File: src/rtl/md_ctrl.sv
// md_ctrl: multiply/divide controller owning the HI/LO registers.
// Multi-cycle mult/multu (and div/divu when MD_DIV_EN is defined) are sequenced by a
// latency down-counter; stall_req holds the D stage while the unit is occupied.
// Optional feature macro: MD_DIV_EN (undefined: ops 3/4 act as none, no divider built).
module md_ctrl #(
    parameter int unsigned MULT_CYCLES = 5,
    parameter int unsigned DIV_CYCLES  = 10
) (
    input  logic        clk,
    input  logic        reset,
    input  logic [2:0]  E_md_op,
    input  logic [31:0] E_A,
    input  logic [31:0] E_B,
    input  logic        D_md_use,
    output logic        busy,
    output logic        start,
    output logic        stall_req,
    output logic [31:0] hi,
    output logic [31:0] lo
);

    localparam int unsigned MaxCycles = (MULT_CYCLES > DIV_CYCLES) ? MULT_CYCLES : DIV_CYCLES;
    localparam int unsigned CntW      = (MaxCycles > 1) ? $clog2(MaxCycles) : 1;

    typedef enum logic {StIdle, StRun} state_e;

    state_e            state_q, state_d;
    logic [CntW-1:0]   cnt_q, cnt_d;
    logic              signed_q, signed_d;
    logic [31:0]       a_q, a_d, b_q, b_d;
    logic [31:0]       hi_q, hi_d, lo_q, lo_d;
    logic              is_md_op, is_div_op;
    logic [63:0]       ext_a, ext_b, prod;

`ifdef MD_DIV_EN
    logic              div_q, div_d;
    logic              a_neg, b_neg, div_zero;
    logic [31:0]       a_mag, b_mag, quot, rem, quot_res, rem_res;
    assign is_div_op = (E_md_op == 3'd3) || (E_md_op == 3'd4);
`else
    assign is_div_op = 1'b0;
`endif

    // Operation decode and externally visible handshake signals
    always_comb begin
        is_md_op  = (E_md_op == 3'd1) || (E_md_op == 3'd2) || is_div_op;
        busy      = (state_q == StRun);
        start     = is_md_op && !busy;
        stall_req = (start || busy) && D_md_use;
        hi        = hi_q;
        lo        = lo_q;
    end

    // Single 64-bit multiplier: sign- or zero-extending the operands makes the low
    // 64 bits of the unsigned product correct for both mult and multu.
    always_comb begin
        ext_a = signed_q ? {{32{a_q[31]}}, a_q} : {32'b0, a_q};
        ext_b = signed_q ? {{32{b_q[31]}}, b_q} : {32'b0, b_q};
        prod  = ext_a * ext_b;
    end

`ifdef MD_DIV_EN
    // Sign-magnitude divide; 0x80000000 / -1 falls out as quotient 0x80000000, remainder 0
    always_comb begin
        a_neg    = signed_q && a_q[31];
        b_neg    = signed_q && b_q[31];
        a_mag    = a_neg ? (32'd0 - a_q) : a_q;
        b_mag    = b_neg ? (32'd0 - b_q) : b_q;
        div_zero = (b_q == 32'd0);
        quot     = div_zero ? 32'd0 : (a_mag / b_mag);
        rem      = div_zero ? 32'd0 : (a_mag % b_mag);
        quot_res = (a_neg ^ b_neg) ? (32'd0 - quot) : quot;
        rem_res  = a_neg ? (32'd0 - rem) : rem;
    end
`endif

    // Next-state: accept ops in idle, count down in run, commit HI/LO on the last edge
    always_comb begin
        state_d  = state_q;
        cnt_d    = cnt_q;
        signed_d = signed_q;
        a_d      = a_q;
        b_d      = b_q;
        hi_d     = hi_q;
        lo_d     = lo_q;
`ifdef MD_DIV_EN
        div_d    = div_q;
`endif
        unique case (state_q)
            StIdle: begin
                if (start) begin
                    state_d  = StRun;
                    signed_d = (E_md_op == 3'd1) || (E_md_op == 3'd3);
                    a_d      = E_A;
                    b_d      = E_B;
`ifdef MD_DIV_EN
                    div_d    = is_div_op;
                    cnt_d    = is_div_op ? CntW'(DIV_CYCLES - 1) : CntW'(MULT_CYCLES - 1);
`else
                    cnt_d    = CntW'(MULT_CYCLES - 1);
`endif
                end else if (E_md_op == 3'd5) begin
                    hi_d = E_A;
                end else if (E_md_op == 3'd6) begin
                    lo_d = E_A;
                end
            end
            StRun: begin
                if (cnt_q == '0) begin
                    state_d = StIdle;
`ifdef MD_DIV_EN
                    if (div_q) begin
                        // Divide by zero leaves HI/LO untouched
                        if (!div_zero) begin
                            hi_d = rem_res;
                            lo_d = quot_res;
                        end
                    end else begin
                        hi_d = prod[63:32];
                        lo_d = prod[31:0];
                    end
`else
                    hi_d = prod[63:32];
                    lo_d = prod[31:0];
`endif
                end else begin
                    cnt_d = cnt_q - 1'b1;
                end
            end
            default: state_d = StIdle;
        endcase
    end

    // State registers with synchronous reset; reset also drops any in-flight result
    always_ff @(posedge clk) begin
        if (reset) begin
            state_q  <= StIdle;
            cnt_q    <= '0;
            signed_q <= 1'b0;
            a_q      <= '0;
            b_q      <= '0;
            hi_q     <= '0;
            lo_q     <= '0;
`ifdef MD_DIV_EN
            div_q    <= 1'b0;
`endif
        end else begin
            state_q  <= state_d;
            cnt_q    <= cnt_d;
            signed_q <= signed_d;
            a_q      <= a_d;
            b_q      <= b_d;
            hi_q     <= hi_d;
            lo_q     <= lo_d;
`ifdef MD_DIV_EN
            div_q    <= div_d;
`endif
        end
    end

endmodule

File: config.mk
export PLATFORM = ihp-sg13g2
export DESIGN_NAME = md_ctrl
export DESIGN_NICKNAME = d
export VERILOG_FILES = /design/src/rtl/md_ctrl.sv
export SDC_FILE = /design/constraint.sdc
export NUM_CORES = 2
export LEC_CHECK = 0
export BUFFER_PORTS_ARGS = -buffer_cell sg13g2_buf_1
export CAP_MARGIN = 20
export CORE_ASPECT_RATIO = 0.8
export CORE_MARGIN = 17
export CORE_UTILIZATION = 30
export DETAILED_ROUTE_END_ITERATION = 10
export SLEW_MARGIN = 10
export SYNTH_ARGS = -nofsm -noshare
export SYNTH_HDL_FRONTEND = slang
export SYNTH_SLANG_ARGS = --single-unit
File: constraint.sdc
create_clock -name clk -period 15.55 [get_ports clk]
set_input_delay 1.555 -clock clk [delete_from_list [all_inputs] [get_ports clk]]
set_output_delay 1.555 -clock clk [all_outputs]
set_load 0.01 [all_outputs]
* Yosys cells after proc, flatten, opt, wreduce, memory -nomap -nowiden
Cells that the tools add are included.
** Storage, ports and cells
- Register bits :: 134
- Bits in latches :: 0
- Memory bits (writable) :: 0
- Bits in read-only memories :: 0
- Input bits :: 70
- Output and inout port bits :: 67
- Word-level logic and storage cells :: 50
- Memories kept :: 0
** Cells by class
- Add/sub/neg operators :: 1
- Multipliers :: 1
- Div/mod/pow operators :: 0
- $lt $le $gt $ge :: 0
- Equal/unequal tests :: 12
- Shifts and indexed selects :: 0
- Multiplexer cells :: 17
- Bitwise logic cells :: 1
- Reductions and logical operators :: 11
** Operators by type and width (number)
- two-way mux 32 bit :: 7
- two-way mux 64 bit :: 2
- one-hot mux 32 bit (2 select lines) :: 2
- multiplier 64 x 64 -> 64 bit :: 1
- inequality test 2 bit, second input constant :: 6
- two-way mux 4 bit :: 2
- one-hot mux 4 bit (2 select lines) :: 1
- == test 3 x 2 -> 1 bit, second input constant :: 2
- == test 3 bit, second input constant :: 2
- zero test 4 bit :: 1
- AND reduction 2 bit :: 2
- AND reduction 4 bit :: 1
- subtractor 4 x 1 -> 4 bit, second input constant :: 1
- == test 3 x 1 -> 1 bit, second input constant :: 1
- logical OR 1 bit :: 3
- AND reduction 3 bit :: 1
- logical AND 1 bit :: 2
- two-way mux 1 bit :: 2
- inequality test 2 x 1 -> 1 bit, second input constant :: 1
- one-hot mux 1 bit (2 select lines) :: 1
- zero test 1 bit :: 1
- inverter 1 bit :: 1

* Depth between registers and ports, before layout
- Depth in word-level cells :: 5
- Gate-level depth with buffers :: 55
- Depth with buffers taken out :: 36

* Worst setup path before layout
Ideal clock, no wire load.
- Path kind :: register to register
- Start point :: register a_q[14]
- End point :: register hi_q[30] (netlist: hi[30])
- Setup time :: 0.123 ns
- Data arrival time :: 5.340 ns
- Required time :: 15.427 ns
- Path slack :: 10.087 ns
- Stages on the path, launching flop included :: 50
- Buffers on the path :: 13
- Clock period less this slack :: 5.463 ns
- Cells stage by stage :: dfrbpq_1 buf_8 buf_16 buf_8 buf_16 nand2_1 xnor2_1 xnor2_1 xnor2_1 xnor2_1 buf_2 a21o_1 buf_2 nand3_1 buf_1 a21oi_1 xor2_1 mux2_1 [14 not listed] buf_4 o21ai_1 buf_4 and4_1 buf_8 o21ai_1 a21o_1 a221oi_1 o21ai_1 a21o_1 buf_4 a221oi_1 nor3_1 o21ai_1 a21oi_1 o21ai_1 xor2_1 o21ai_1
** Between the ends
- Cells in the longest elaborated chain, start to end :: 4
** Ends and longest elaborated chain
- start: declaration :: line 30 : logic [31:0] a_q, a_d, b_q, b_d;
- start signal: assignment :: line 140 : a_q <= '0;
- start signal: assignment :: line 151 : a_q <= a_d;
- two-way mux 64 bit :: line 57 : ext_a = signed_q ? {{32{a_q[31]}}, a_q} : {32'b0, a_q};
- multiplier 64 x 64 -> 64 bit :: line 59 : prod = ext_a * ext_b;
- two-way mux 32 bit :: line 109 : if (cnt_q == '0) begin
- one-hot mux 32 bit (2 select lines) :: line 89 : unique case (state_q)
- end signal: assignment :: line 153 : hi_q <= hi_d;
- end: declaration :: line 31 : logic [31:0] hi_q, hi_d, lo_q, lo_d;
No other way between the ends. The select of a mux whose other input is x is not followed.
A chain may end at the register's enable or synchronous reset.

* Worst setup path after layout
- Start point :: register a_q[16]
- End point :: register hi_q[29] (netlist: hi[29])
The elaborated chain is that of the path after synthesis.

==> impl_results.md <==
* Share of cells above drive strength 1 at 0.774%
* IO Pins at 137
* Outcome: finished with violations
* Max stage delay on crit path at 0.47 ns
* Synthesis Warnings at 1
* LEAKAGE at 22100 nW
* Setup bufs post-CTS at 0
* Critical Path Sink Type: register
* Peak Freq at 128 MHz
* Sequential-to-total area share from yosys stat at 4.48%
* Hold path depth at 2
* TritonCTS clock tree: built
* # clock sinks at 134
* Post-synthesis mux area share at 1.05%
* Core Util, Final at 28.2%
* Simple-gate share of the synthesized area at 30.4%
* Via Count at 86800
* RSZ-0062 raised after global routing: false
* Worst Hold Margin at 0.298 ns
* DR iter-0 viols at 6229
* CP max stage cell: nor4_1
* # setup viols final at 0
* Setup CP Type: register to register
* Drt total wl at 405 mm
* Post-synthesis cell area at 147000 µm²
* # rows at 164
* Clock Skews at 0.0308 ns
* Commonest non-fill, non-tap cell in the layout: nand2_1
* Routability cong. at 0.589
* WL/cell at 31.3 µm
* Post-Syn Instances at 13600
* Worst VDD drop at 1.71 mV
* Most used DFF post-synth: dfrbpq_1
* Period Utilization, post-route at 50.4%
* Tmin final at 7.84 ns
* CTS H-Tree Depth at 5
* Post-route insts no fill at 12900
* HP Start: b_q[22]$_SDFFE_PP0P_
* Antenna violations before repair at 3
* XOR/XNOR Fraction of Synth Area at 26.9%
* First-pass GRT wire length at 581 mm
* Slew Limit Fails at 0
* Die Height at 659 µm
* CP Launch Type: register
* Clock-pin slew on the worst setup and hold paths at 0.03 ns
* Netlist cell types at 39
* Final global-route overflow total at 0
* Worst slack, placed at 7.96 ns
* Nets at 13000
* Largest family of logic cells by synthesized area: simple AND/OR/NAND/NOR gates
* Post-route setup TNS at 0 ns
* CTS resizes at 0
* Worst-Margin Slew at 0.890 ns
* Die area at 537000 µm²
* Detailed Routing Iterations Pass 1 at 5
* Min-Delay Path Class: register to register
* Vias per cell at 6.71
* Failing checks: max-fanout violations
* Final Hold Viols at 0
* Commonest non-fill, non-tap cells in the layout: nand2_1, xnor2_1, o21ai_1, buf_1, a21oi_1
* CP Max Fanout at 8
* Synth Register Bits at 134
* Mean post-synth cell area at 10.8 µm²
* Std-Cell Core Area at 484000 µm²
* Pwr per Cell Area at 13.7 nW/µm²
* Die W at 815 µm
* Root Buffer Master: buf_16
* CTS Buf Count at 49
* Max-fanout violation count at 2
* Post-DP HPWL at 350 mm
* Vias in the first global route at 81400
* Worst Setup SP: a_q[16]$_SDFFE_PP0P_
* Final setup margin at 7.71 ns
* Max Cap Viol at 0
* Antenna Nets Post-Route at 0
* CTS Buffer Depth at 3
* IO Port Bufs at 136
* Largest net degree at the start of global routing at 17
* Finished Cell Area at 137000 µm²
* Reg2Reg Depth at 43
* Worst-Skew Late Latency at 0.32 ns
* Most numerous cell on the critical path: buf_1
* Initial Util at 30.3%
* DRC viols at 0
* N_taps at 0
* Dpl cells at 12900
* Cell Area, Placed at 134000 µm²
* GRT Total Usage at 9.19%
* Power after layout at 1.87 mW
* Crit path arrival time at 8.01 ns
* Critical Path RT at 15.72 ns
* Slew margin rel. at 64.5%
* Compound-gate portion of the synthesized area at 22.0%
* Layout Area Growth over Synthesis at -6.73%
* Layout fillers at 34000
* FF-to-FF Start: a_q[16]$_SDFFE_PP0P_
* CTS Hold Buffers Added at 0
==> where the power goes <==
part | total [mW] | switching [mW] | internal, mW
Sequential | 0.513 | 0.0208 | 0.492
Combinational | 0.694 | 0.474 | 0.218
Clock | 0.665 | 0.187 | 0.458
Total | 1.87 | 0.682 | 1.17
==> Yosys cell counts, types with 70 or more instances <==
| master | instances | area (µm²) |
|---|---|---|
| nand2_1 | 2155 | 15600 |
| xnor2_1 | 2032 | 29500 |
| o21ai_1 | 1334 | 12100 |
| buf_1 | 1104 | 8010 |
| a21oi_1 | 974 | 8840 |
| nor2_1 | 864 | 6270 |
| xor2_1 | 687 | 9970 |
| a21o_1 | 401 | 5090 |
| a22oi_1 | 379 | 4110 |
| nand4_1 | 337 | 3670 |
| nand3_1 | 329 | 2980 |
| buf_2 | 300 | 2720 |
| and2_1 | 299 | 2710 |
| inv_1 | 281 | 1530 |
| buf_8 | 269 | 6340 |
| or2_1 | 261 | 2370 |
| nand2b_1 | 232 | 2100 |
| buf_4 | 161 | 2340 |
| nor3_1 | 160 | 1450 |
| nor2b_1 | 158 | 1430 |
| a221oi_1 | 137 | 1990 |
| dfrbpq_1 | 134 | 6560 |
| or3_1 | 116 | 1470 |
| and3_1 | 97 | 1230 |
| mux2_1 | 85 | 1540 |
| and4_1 | 70 | 1020 |
==> final timing paths <==
kind	slack, ns	end
max reg2reg	7.71	hi[29]$_SDFFE_PP0P_
min reg2reg	0.30	b_q[22]$_SDFFE_PP0P_
max	7.71	hi[29]$_SDFFE_PP0P_
min	0.30	b_q[22]$_SDFFE_PP0P_
==> cell type report <==
type                    count  area [µm²]  area share [%]
clock inverters             6        32.7          0.0239
clock buffers              49        2220            1.63
inverters                 281        1530            1.12
repair buffers           1021        7410            5.42
tie cells                 134         973           0.711
multi-input cells       11300      118000            86.3
diodes                     10        54.4          0.0398
flip-flops and latches    134        6560            4.80
==> sequential cells by signal, indices dropped and copies added, names as in the netlist <==
signal and cells:
b_q 32, lo 32, hi 32, a_q 32, signed_q 1, busy 1
cnt_q 4
==> cells by family after synthesis <==
family | count (synthesis)
AOI/OAI and AO/OA | 3235
xor gates and xnor gates | 2719
buffers and inverters | 2140
DFF | 134
muxes | 85
other | 1
and+or+nand+nor | 5254
==> metal layers <==
| metal | GRT usage, % | wire (µm) |
|---|---|---|
| Metal3 | 17.9 | 211000 |
| Metal2 | 17.7 | 159000 |
| Metal4 | 0.505 | 26300 |
| Metal5 | 0.523 | 8030 |
==> worst max-delay path, delay by kind of cell, from the launching register on <==
kind	cells	cell delay, ns
compound gates	15	2.29
xor+xnor	9	1.67
buf+inv	8	1.61
flops	1	0.39
mux	1	0.13
simple gates	10	1.60
No activity file was read; power rests on OpenSTA's default activity.
